[src/rtl/credit_rx_endpoint_if.sv]
// Valid/credit link plus the local ready/valid consumer port of the receiver.
interface credit_rx_endpoint_if #(
    parameter int DATA_WIDTH = 8
);
    logic                  link_valid;
    logic [DATA_WIDTH-1:0] link_data;
    logic                  link_credit;
    logic                  out_valid;
    logic [DATA_WIDTH-1:0] out_data;
    logic                  out_ready;

    // receiver side
    modport slave (
        input  link_valid, link_data, out_ready,
        output link_credit, out_valid, out_data
    );

    // transmitter/consumer side
    modport master (
        output link_valid, link_data, out_ready,
        input  link_credit, out_valid, out_data
    );
endinterface

[src/rtl/credit_rx_endpoint.sv]
// Credit link receiver: buffers incoming beats in a DEPTH-entry circular FIFO,
// grants DEPTH initial credits after reset, then returns one credit per pop.
module credit_rx_endpoint #(
    parameter int DATA_WIDTH = 8,
    parameter int DEPTH      = 7,
    parameter int CREDIT_FFS = 2,
    localparam int OCC_W     = $clog2(DEPTH + 1)
) (
    input  logic                 clk,
    input  logic                 reset_n,
    credit_rx_endpoint_if.slave  bus,
    output logic [OCC_W-1:0]     occupancy,
    output logic                 init_done,
    output logic                 overflow_err
);
    localparam int               PTR_W = $clog2(DEPTH);
    localparam logic [OCC_W-1:0] FULL  = OCC_W'(DEPTH);
    localparam logic [PTR_W-1:0] LAST  = PTR_W'(DEPTH - 1);

    typedef enum logic {INIT, RUN} state_t;

    state_t                        state, state_nxt;
    logic [OCC_W-1:0]              init_cnt, init_cnt_nxt;
    logic                          credit_in;
    logic                          pop, push, full;
    logic [PTR_W-1:0]              rd_ptr, wr_ptr;
    logic [DEPTH-1:0][DATA_WIDTH-1:0] mem;
    logic [CREDIT_FFS-1:0]         credit_pipe;

    assign init_done       = (state == RUN);
    // head is hidden during INIT so no credit from a pop can collide with an init credit
    assign bus.out_valid   = (occupancy != '0) && init_done;
    assign bus.out_data    = mem[rd_ptr];
    assign pop             = bus.out_valid && bus.out_ready;
    assign full            = (occupancy == FULL);
    // a simultaneous pop frees the slot, so a full FIFO still takes the beat
    assign push            = bus.link_valid && (!full || pop);
    assign bus.link_credit = credit_pipe[CREDIT_FFS-1];

    // state and init-credit counter registers
    always_ff @(posedge clk or negedge reset_n) begin
        if (!reset_n) begin
            state    <= INIT;
            init_cnt <= FULL;
        end else begin
            state    <= state_nxt;
            init_cnt <= init_cnt_nxt;
        end
    end

    // next state and credit source: one credit per cycle in INIT, one per pop in RUN
    always_comb begin
        state_nxt    = state;
        init_cnt_nxt = init_cnt;
        credit_in    = 1'b0;
        case (state)
            INIT: begin
                credit_in    = 1'b1;
                init_cnt_nxt = init_cnt - 1'b1;
                if (init_cnt == OCC_W'(1)) state_nxt = RUN;
            end
            RUN: begin
                credit_in = pop;
            end
            default: state_nxt = INIT;
        endcase
    end

    // credit return pipeline
    always_ff @(posedge clk or negedge reset_n) begin
        if (!reset_n) begin
            credit_pipe <= '0;
        end else begin
            credit_pipe[0] <= credit_in;
            for (int i = 1; i < CREDIT_FFS; i++) credit_pipe[i] <= credit_pipe[i-1];
        end
    end

    // FIFO storage, pointers, occupancy and sticky overflow flag
    always_ff @(posedge clk or negedge reset_n) begin
        if (!reset_n) begin
            mem          <= '0;
            rd_ptr       <= '0;
            wr_ptr       <= '0;
            occupancy    <= '0;
            overflow_err <= 1'b0;
        end else begin
            if (push) begin
                mem[wr_ptr] <= bus.link_data;
                wr_ptr      <= (wr_ptr == LAST) ? '0 : wr_ptr + 1'b1;
            end
            if (pop) rd_ptr <= (rd_ptr == LAST) ? '0 : rd_ptr + 1'b1;
            case ({push, pop})
                2'b10:   occupancy <= occupancy + 1'b1;
                2'b01:   occupancy <= occupancy - 1'b1;
                default: occupancy <= occupancy;
            endcase
            if (bus.link_valid && full && !pop) overflow_err <= 1'b1;
        end
    end
endmodule

[src/flat_wrapper.sv]
// flat-port wrapper written by rule: the top's interface ports become plain ports
module credit_rx_endpoint_flat 
#(
    parameter int DATA_WIDTH = 8,
    parameter int DEPTH      = 7,
    parameter int CREDIT_FFS = 2,
    localparam int OCC_W     = $clog2(DEPTH + 1)
)
  (clk, reset_n, occupancy, init_done, overflow_err, bus_link_valid, bus_link_data, bus_out_ready, bus_link_credit, bus_out_valid, bus_out_data);
  credit_rx_endpoint_if #(.DATA_WIDTH(DATA_WIDTH)) bus_i ();
  input  logic clk;
  input  logic reset_n;
  output logic [OCC_W-1:0] occupancy;
  output logic init_done;
  output logic overflow_err;
  input wire logic [$bits(bus_i.link_valid)-1:0] bus_link_valid;
  input wire logic [$bits(bus_i.link_data)-1:0] bus_link_data;
  input wire logic [$bits(bus_i.out_ready)-1:0] bus_out_ready;
  output wire logic [$bits(bus_i.link_credit)-1:0] bus_link_credit;
  output wire logic [$bits(bus_i.out_valid)-1:0] bus_out_valid;
  output wire logic [$bits(bus_i.out_data)-1:0] bus_out_data;
  assign bus_i.link_valid = bus_link_valid;
  assign bus_i.link_data = bus_link_data;
  assign bus_i.out_ready = bus_out_ready;
  assign bus_link_credit = bus_i.link_credit;
  assign bus_out_valid = bus_i.out_valid;
  assign bus_out_data = bus_i.out_data;
  credit_rx_endpoint #(.DATA_WIDTH(DATA_WIDTH), .DEPTH(DEPTH), .CREDIT_FFS(CREDIT_FFS)) u_core (.clk(clk), .reset_n(reset_n), .bus(bus_i), .occupancy(occupancy), .init_done(init_done), .overflow_err(overflow_err));
endmodule
[config.mk]
export PLATFORM = ihp-sg13g2
export DESIGN_NAME = credit_rx_endpoint_flat
export DESIGN_NICKNAME = d
export VERILOG_FILES = /design/src/rtl/credit_rx_endpoint_if.sv /design/src/rtl/credit_rx_endpoint.sv /design/src/flat_wrapper.sv
export SDC_FILE = /design/constraint.sdc
export NUM_CORES = 1
export LEC_CHECK = 0
export BUFFER_PORTS_ARGS = -buffer_cell sg13g2_buf_2
export CELL_PAD_IN_SITES_DETAIL_PLACEMENT = 1
export CELL_PAD_IN_SITES_GLOBAL_PLACEMENT = 2
export CORE_ASPECT_RATIO = 1.2
export CORE_MARGIN = 24
export CORE_UTILIZATION = 41
export CTS_BUF_LIST = sg13g2_buf_8
export CTS_CLUSTER_SIZE = 4
export DETAILED_ROUTE_END_ITERATION = 7
export PLACE_DENSITY_LB_ADDON = 0.1
export SYNTH_ARGS = -nofsm -noshare
export SYNTH_HDL_FRONTEND = slang
export SYNTH_SLANG_ARGS = --single-unit
[constraint.sdc]
create_clock -name clk -period 1.1 [get_ports clk]
set_clock_uncertainty 0.1 [all_clocks]
set_input_delay 0.11 -clock clk [delete_from_list [all_inputs] [get_ports clk]]
set_output_delay 0.11 -clock clk [all_outputs]
set_load 0.02 [all_outputs]
After elaboration in Yosys (flattened, before gate mapping)

Index checks and enable logic that the tools add are counted.

Flip-flop bits (word level): 72
Bits of input ports: 12
Output and inout port bits: 15

Add/subtract/negate cells: 5
Magnitude comparators: 3
Equality and inequality tests: 6
Muxes and demuxes: 11
Bitwise logic cells: 1
Reductions and logical operators: 11

Operators with widths:

| kind                                                                   | number |
|---|---|
| 56-bit bitwise mux                                                     | 1 |
| 8-bit binary-select mux with 3-bit select                              | 1 |
| 8-bit demux with 3-bit select                                          | 1 |
| 8-bit 2-to-1 mux                                                       | 2 |
| 3-bit by 1-bit adder with 3-bit output (second input constant)         | 3 |
| 3-bit equality test (second input constant)                            | 3 |
| 3-bit by 4-bit < comparator with 1-bit output (second input constant)  | 2 |
| 1-bit logical AND                                                      | 6 |
| 3-bit 2-to-1 mux                                                       | 2 |
| 3-bit case mux with 2 select lines                                     | 1 |
| 3-bit by 1-bit subtractor with 3-bit output (second input constant)    | 2 |
| 3-bit by 1-bit equality test with 1-bit output (second input constant) | 1 |
| 3-bit by 1-bit >= comparator with 1-bit output (second input constant) | 1 |
| 3-bit nonzero test                                                     | 1 |
| 2-bit by 1-bit equality test with 1-bit output (second input constant) | 1 |
| 2-bit equality test (second input constant)                            | 1 |
| 1-bit zero test                                                        | 2 |
| 1-bit 2-to-1 mux                                                       | 2 |
| 1-bit case mux with 2 select lines                                     | 1 |
| 2-bit nonzero test                                                     | 1 |
| 1-bit logical OR                                                       | 1 |
| 1-bit inverter                                                         | 1 |

Depth between registers and ports, before layout

Gate-level depths: netlist (run 1).

Depth after elaboration: 7
Depth in mapped cells: 6
Depth with buffers taken out: 4

Least setup slack after synthesis (run 1)

No wires, ideal clock.

Kind: register to register
Start point: register u_core.occupancy[2]
End point: register u_core.mem[32] in the netlist's numbering
Library setup time: 0.122 ns
Arrival time: 0.907 ns
Required time: 0.878 ns
Slack: -0.029 ns
Stages on the path, launching flop included: 7
Buffers on the path: 3
Cell sequence: dfrbpq_1 -> buf_4 -> nand4_1 -> buf_4 -> nand3_1 -> buf_2 -> mux2_1

Longest elaborated chain between the ends: 5
Elaborated cells on any way between the ends: 7

Ends and longest elaborated chain:

| what                           | RTL line                 | source |
|---|---|---|
| start: declaration             | credit_rx_endpoint.sv:12 | `output logic [OCC_W-1:0] occupancy,` |
| start signal: assignment       | credit_rx_endpoint.sv:94 | `2'b10: occupancy <= occupancy + 1'b1;` |
| start signal: assignment       | credit_rx_endpoint.sv:95 | `2'b01: occupancy <= occupancy - 1'b1;` |
| start signal: assignment       | credit_rx_endpoint.sv:96 | `default: occupancy <= occupancy;` |
| 3-bit nonzero test             | credit_rx_endpoint.sv:32 | `assign bus.out_valid = (occupancy != '0) && init_done;` |
| 1-bit logical AND              | credit_rx_endpoint.sv:32 |  |
| 1-bit logical AND              | credit_rx_endpoint.sv:34 | `assign pop = bus.out_valid && bus.out_ready;` |
| 1-bit logical OR (*)           | credit_rx_endpoint.sv:37 | `assign push = bus.link_valid && (!full \|\| pop);` |
| 1-bit logical AND (*)          | credit_rx_endpoint.sv:37 |  |
| end signal: indexed assignment | credit_rx_endpoint.sv:89 | `mem[wr_ptr] <= bus.link_data;` |
| end: declaration               | credit_rx_endpoint.sv:27 | `logic [DEPTH-1:0][DATA_WIDTH-1:0] mem;` |

Mark *: on every way between the ends. The rest lies on a longest branch, timed or not.
A chain may end at the register's enable or synchronous reset.

Final worst setup path (run 1)

Start point: register u_core.rd_ptr[0]
End point: output port bus_out_data[2]

Longest elaborated chain between the ends: 2

Ends and longest elaborated chain:

| what                                      | RTL line                 | source |
|---|---|---|
| start: declaration                        | credit_rx_endpoint.sv:26 | `logic [PTR_W-1:0] rd_ptr, wr_ptr;` |
| start signal: assignment                  | credit_rx_endpoint.sv:92 | `if (pop) rd_ptr <= (rd_ptr == LAST) ? '0 : rd_ptr + 1'b1;` |
| 8-bit binary-select mux with 3-bit select | credit_rx_endpoint.sv:33 | `assign bus.out_data = mem[rd_ptr];` |
| 8-bit 2-to-1 mux (not written as such)    | credit_rx_endpoint.sv:33 |  |
| end: declaration                          | flat_wrapper.sv:21       | `output wire logic [$bits(bus_i.out_data)-1:0] bus_out_data;` |

No other way between the ends. The select of a mux whose other input is x is not followed.

==> parameters.txt, run 1 <==
Parameter                              Value

Run status
  Outcome ... finished, violations left
  Violations in the final reports ... max-fanout violations, negative setup slack

Yosys
  Seq cells post-synth ... a little over 70
  Yosys warns ... 1
  Cell Area, Synth ... 6110 um2
  Post-Synthesis Mean Instance Area ... 23.9 um2
  Top area cells in the synthesized netlist ... dfrbpq_1, mux2_1, mux4_1
  Cell with the most instances after synthesis ... dfrbpq_1
  Portion of the post-synthesis area used by sequential elements ... just under 60%
  Number of distinct standard cells referenced by the synthesized netlist ... 29
  Ys flop type ... dfrbpq_1
  Post-synth net total ... roughly 270
  Biggest area consumer among synthesized cells ... dfrbpq_1
  Area share of the leading cell type in the synthesized netlist ... 57.7%
  Number of instances in the synthesized netlist ... about 260
  Synth top cells by count ... dfrbpq_1, mux2_1, nor2_1, o21ai_1, a21oi_1

Setup path
  Maximum fanout encountered on the critical timing path ... 4
  Worst R2R Path Depth ... 7
  Data arrival time of the worst path ... 1030 ps
  Setup Crit Path Kind ... register to output pin
  CP endpoint kind ... output pin
  Critical path required time ... 890 ps
  Crit path launch type ... register

Flow run
  Max-cap viol count ... 0

STA
  Period utilization ... 112%
  Max-slew headroom ... between 90 and 100%
  Final setup violation count ... 30
  Unrepaired setup endpoints after global routing ... true
  Worst Max-Slew Pin Slew ... roughly 230 ps
  Post-route minimum period ... roughly 1200 ps
  Number of max-fanout violations in the final report ... 1
  Total count of hold-check failures in the final report ... 0
  Highest Clock Rate ... 0.809 GHz
  Worst setup slack after layout ... -136 ps
  TNS Setup ... -1240 ps
  Number of slew-limit violations in the final report ... 0

Final layout
  Layout-stage area growth over the synthesis result ... 23.7%
  Final std cells w/o fill ... approximately 360
  Nets ... approximately 360
  Antenna cells ... 0
  Fraction of final layout cells sized beyond drive strength 1 ... roughly 28%
  Final Util ... between 50% and 60%
  Filler Cell Count ... 860
  Combined area of the multi-input logic cells ... around 2400 um2
  Total area of sequential cells ... about 3500 um2
  Final Instance Area ... between 7000 and 8000 um2

Route
  Detailed-route via count ... approximately 2,300
  DRC viols ... 0
  Detailed-route wire length per cell ... between 30 and 40 um
  Routed wire length ... about 11,000 um
  Wl on Metal2 ... about 6500 um
  Router iterations before antenna repair ... 4
  Detailed-routed wire length on Metal4 ... about 40 um
  Total Metal3 wirelength after detailed routing ... between 4000 and 5000 um
  Count of routing violations after the opening detailed-route iteration ... 81
  Routed via count divided by cell count ... 6.34
  Antenna viol nets, final ... 0

Placement
  Cell area reported after detailed placement ... roughly 6800 um2
  Placed insts ... between 300 and 400
  Worst setup timing slack at the placement stage ... -54.1 ps
  Number of port buffers ... 26
  Placer congestion estimate ... ~0.47
  Post-detail-place hpwl ... about 8000 um

Clock network
  Number of H-tree branching levels ... 4
  Max Buffers Root-to-Sink ... 2
  Worst skew pair latency ... 230 ps
  Root Buffer ... buf_8
  Register clock-pin slew on the reported worst setup and hold paths ... ~30 ps
  Clock tree from TritonCTS ... done
  Total number of clock tree sinks ... between 70 and 80
  Num CTS Buffers ... 17

Global routing
  GR Util All Layers ... around 5.6%
  Number of global-route vias before repair ... around 2,500
  Sum of overflow across all layers after global routing ... 0
  Wire length of the first global-routing pass ... around 18,000 um
  Pin count of the biggest net entering global routing ... 17
  Initial antenna violation count ... 0

Floorplan
  # IOs ... 27
  Num tapcells ... 0
  Die area ... about 29,000 um2
  Floorplan Core Area ... about 14,000 um2
  Die Height ... ~180 um
  Initial Utilization ... 42.7%
  Overall die width ... between 150 and 200 um
  Number of placement rows ... 34

Pwr
  Power share of the clock group ... 17.6%
  Combinational share of power ... 31.3%
  Cell internal pwr ... 8.21 mW
  Power per cell area ... around 1400 nW/um2
  Seq pwr share ... about half
  Net Sw Power ... roughly 2.5 mW
  Proportion of total power due to net switching ... 23.5%
  Leakage ... approximately 450 nW
  Worst IR drop on VDD ... 0.0106 V

Worst hold path
  Worst min-delay path category ... input pin to register
  Number of cells traversed by the worst hold path ... 2
-- power groups by stage --
stage	Clock [mW]	Combinational (mW)	Sequential [mW]
3_5_place_dp	0	2.99	5.50
2_1_floorplan	0	2.09	5.36
5_1_grt	2.05	3.64	5.59
4_1_cts	1.93	3.27	5.50
3_3_place_gp	0	2.96	5.49
6_report	1.89	3.36	5.48
-- worst max-delay path: stages, from the launching register on --
cell      delay (ps)
dfrbpq_2         230
buf_4            140
mux4_1           220
nor2_1            60
a21oi_1           40
buf_2            110
-- through the flow --
stage / hold slack (ps) / power [mW]
6_report: 31.7 / 10.7
5_1_grt: 1.10 / 11.3
4_1_cts: 16.6 / 10.7
3_5_place_dp: 87.3 / 8.49
3_3_place_gp: 89.9 / 8.45
2_1_floorplan: 83.6 / 7.45
-- registers in the layout, summed over array words and instances, names as in the netlist --
name / flops
u_core.mem: 56
u_core.init_cnt: 3
u_core.occupancy: 3
u_core.rd_ptr: 3
u_core.wr_ptr: 3
u_core.credit_pipe: 2
u_core.init_done: 1
u_core.overflow_err: 1
-- kinds of logic (layout without fill, tap and decap cells) --
| logic type | after synthesis | count (layout) | share of synthesized area, % |
|---|---|---|---|
| mux | 74 | 74 | 24.6 |
| flops | 72 | 72 | 57.7 |
| simple gates | 50 | 50 | 7.66 |
| compound gates | 33 | 33 | 5.43 |
| buf+inv | 23 | 126 | 3.65 |
| xor+xnor | 4 | 4 | 0.950 |
-- cell type report --
type / instances / share of cell area (%)
clock buffers: 17 / 5.31
clock inverters: 14 / 1.01
inverters: 3 / 0.240
multi-input cells: 161 / 31.9
flip-flops and latches: 72 / 46.8
repair buffers: 92 / 14.8
-- cell usage in the layout (no fill, tap or decap), drive strengths merged --
master	netlist	final
a21oi	10	10
a22oi	8	8
nand3	4	4
and3	3	3
nand3b	2	2
nand4	5	5
nand2b	3	3
and2	1	1
and4	1	1
nand2	6	6
or2	1	1
inv	3	17
nor4	2	2
buf	20	108
dfrbpq	72	72
nor3	4	4
a21o	2	2
dlygate4sd3	0	1
a221oi	2	2
mux2	66	66
mux4	8	8
xnor2	4	4
nor2	14	14
o21ai	11	11
nor2b	4	4
-- metal layers --
metal   track usage [%]  share of wire (%)  up-vias
Metal5                0                  0        -
Metal4                0               0.35        0
Metal3             8.43                 42       14
Metal2             14.6                 58     1064
Metal1                -                  -     1198
-- what timing repair did --
action	in CTS	in global routing
setup buffers	7	6
hold buffers	0	1
endpoints found under the setup margin	44	66
hold endpoints to repair	0	1
pin swaps	7	13
resized for setup	21	22
-- path summary, 6_finish.rpt --
check | slack, ps | start | endpoint
worst max-delay path | -140 | u_core.rd_ptr[0] | bus_out_data[2]
worst min-delay path | 30 | bus_link_data[1] | u_core.mem[25]
worst max register to register | -40 | u_core.init_done | u_core.mem[2]
worst min register to register | 100 | u_core.credit_pipe[0] | u_core.credit_pipe[1]
max in group asynchronous | 510 | reset_n | u_core.mem[13]
min in group asynchronous | 40 | reset_n | u_core.overflow_err
Note: power is estimated with default switching activity, not from simulation.
==> run 2: changes to the inputs <==
==> constraint.sdc (replaced) <==
create_clock -name clk -period 1.1 [get_ports clk]
set_clock_uncertainty 0.1 [all_clocks]
set_input_delay 0.165 -clock clk [delete_from_list [all_inputs] [get_ports clk]]
set_output_delay 0.165 -clock clk [all_outputs]
set_load 0.02 [all_outputs]
==> run 2 against run 1 <==
Net effect:
- the flow still finishes with violations (max-fanout violations, negative setup slack)
- via count up 0.62%
- clock power up 2%
- sequential power about the same
- register-to-register slack worse by 20 ps
- global-route usage up 0.13 points
- total power down 2.2%
- sequential share of layout area up 0.78 points
- sequential cell count unchanged
- hold slack better by 48 ps
- critical path type unchanged
==> parameters.txt, run 2 (synthesis gave the netlist of run 1 again) <==
Parameter                              Value

Setup path
  Largest stage delay on the critical path ... around 200 ps
  Critical path's slowest cell ... dfrbpq_2
  Crit path max-delay family ... buffers and inverters
  Critical path required time ... 830 ps
  CP endpoint kind ... output pin
  Setup Crit Path Kind ... register to output pin
  Maximum fanout encountered on the critical timing path ... 6
  Most used cell, CP ... buf_2
  Data arrival time of the worst path ... 1020 ps
  Crit path launch type ... register
  Worst path cell trace ... buf_8, nor2_2, buf_2, a22oi_1, a21oi_1, buf_2
  Critical path buffers and inverters ... 3

STA
  Post-route minimum period ... roughly 1300 ps
  Max-slew headroom ... 90.5%
  Hold slack final ... between 70 and 80 ps
  Worst setup slack after layout ... -186 ps
  Period utilization ... 117%
  Unrepaired setup endpoints after global routing ... true
  Number of max-fanout violations in the final report ... 1
  Total count of hold-check failures in the final report ... 0
  Worst Max-Slew Pin Slew ... approximately 240 ps
  Number of slew-limit violations in the final report ... 0
  Highest Clock Rate ... 0.778 GHz
  Final setup violation count ... 38

Floorplan
  Die Height ... roughly 180 um
  Number of placement rows ... 34
  Overall die width ... around 160 um
  Floorplan Core Area ... roughly 14,000 um2
  Die area ... ~29,000 um2
  Num tapcells ... 0
  # IOs ... 27
  Initial Utilization ... between 40 and 50%

Final layout
  Max reg flops ... 56
  Total area of sequential cells ... approximately 3500 um2
  Final std cells w/o fill ... 360
  Antenna cells ... 0
  Layout-stage area growth over the synthesis result ... 21.6%
  Final Instance Area ... 7430 um2
  Filler Cell Count ... between 800 and 900
  Largest Register ... u_core.mem
  Combined area of the multi-input logic cells ... 2370 um2
  Commonest cells after routing, fill and taps aside ... dfrbpq_1, mux2_1, buf_2
  Fraction of final layout cells sized beyond drive strength 1 ... 26.1%
  Nets ... around 360
  Commonest non-fill, non-tap cell in the layout ... dfrbpq_1

Global routing
  Pin count of the biggest net entering global routing ... 17
  GR Util All Layers ... under 10%
  Sum of overflow across all layers after global routing ... 0
  Initial antenna violation count ... 0
  Wire length of the first global-routing pass ... around 18,000 um
  Number of global-route vias before repair ... roughly 2,600

Route
  Count of routing violations after the opening detailed-route iteration ... between 100 and 150
  DRC viols ... 0
  Detailed-route wire length per cell ... 32.4 um
  Routed via count divided by cell count ... ~6.4
  Antenna viol nets, final ... 0
  Detailed-routed wire length on Metal4 ... 106 um
  Detailed-route via count ... approximately 2,300
  Total Metal3 wirelength after detailed routing ... just under 5000 um
  Routed wire length ... between 10,000 and 15,000 um
  Router iterations before antenna repair ... 4
  Wl on Metal2 ... about 6700 um

Pwr
  PnR Total Power ... 10.5 mW
  Worst IR drop on VDD ... about 0.016 V
  Leakage ... roughly 460 nW
  Power per cell area ... around 1400 nW/um2

Run status
  Outcome ... finished, violations left
  Violations in the final reports ... max-fanout violations, negative setup slack

Placement
  Worst setup timing slack at the placement stage ... -114 ps
  Post-detail-place hpwl ... about 8000 um
  Placer congestion estimate ... ~0.48
  Placed insts ... 318
  Number of port buffers ... 26
  Cell area reported after detailed placement ... between 6000 and 7000 um2

Clock network
  Root Buffer ... buf_8
  Max Buffers Root-to-Sink ... 2
  Total number of clock tree sinks ... roughly 70
  Clock tree from TritonCTS ... done
  Hold-fix buffers at CTS ... 0
  Worst skew pair latency ... between 200 and 250 ps
  Num CTS Buffers ... 17
  Number of H-tree branching levels ... 4
  Register clock-pin slew on the reported worst setup and hold paths ... around 30 ps

Worst hold path
  Worst min-delay path category ... input pin to register

Flow run
  Max-cap viol count ... 0
## run 2: path summary, 6_finish.rpt
kind	end	slack [ps]	startpoint	cells after the start
min in group asynchronous	u_core.occupancy[1]	100	reset_n	1
max in group asynchronous	u_core.mem[16]	480	reset_n	3
worst min register to register	u_core.credit_pipe[1]	100	u_core.credit_pipe[0]	0
worst max register to register	u_core.wr_ptr[2]	-60	u_core.init_done	10
worst min-delay path	u_core.mem[49]	80	bus_link_data[1]	2
worst max-delay path	bus_out_data[7]	-190	u_core.rd_ptr[1]	6
## run 2: through the flow
stage	TNS (ps)	util, %
after floorplan	0	-
after global placement	-2300	47.4
after detailed placement	-3290	47.4
after CTS	-1610	51.6
after global routing	-5340	51.9
final	-2100	51.9
## run 2: power breakdown
| group | internal (mW) | switching (mW) |
|---|---|---|
| Combinational | 1.81 | 1.31 |
| Sequential | 5.04 | 0.407 |
| Clock | 1.16 | 0.760 |
| Total | 8.02 | 2.48 |
## run 2: timing repair
item / CTS / global route
gates cloned: 0 / 0
pin swaps: 20 / 5
setup buffers: 9 / 3
resized for setup: 12 / 10
endpoints found under the setup margin: 47 / 65
hold endpoints to repair: 0 / 0
## run 2: cell type report
| class | count | area share [%] |
|---|---|---|
| repair buffers | 92 | 13.8 |
| multi-input cells | 161 | 31.9 |
| flip-flops and latches | 72 | 47.5 |
| inverters | 3 | 0.244 |
| clock inverters | 15 | 1.10 |
| clock buffers | 17 | 5.39 |
## run 2: per-layer routing
layer / part of all wire [%] / global-route usage [%]
Metal5: 0 / 0
Metal4: 0.91 / 0
Metal3: 42 / 8.67
Metal2: 57 / 14.9
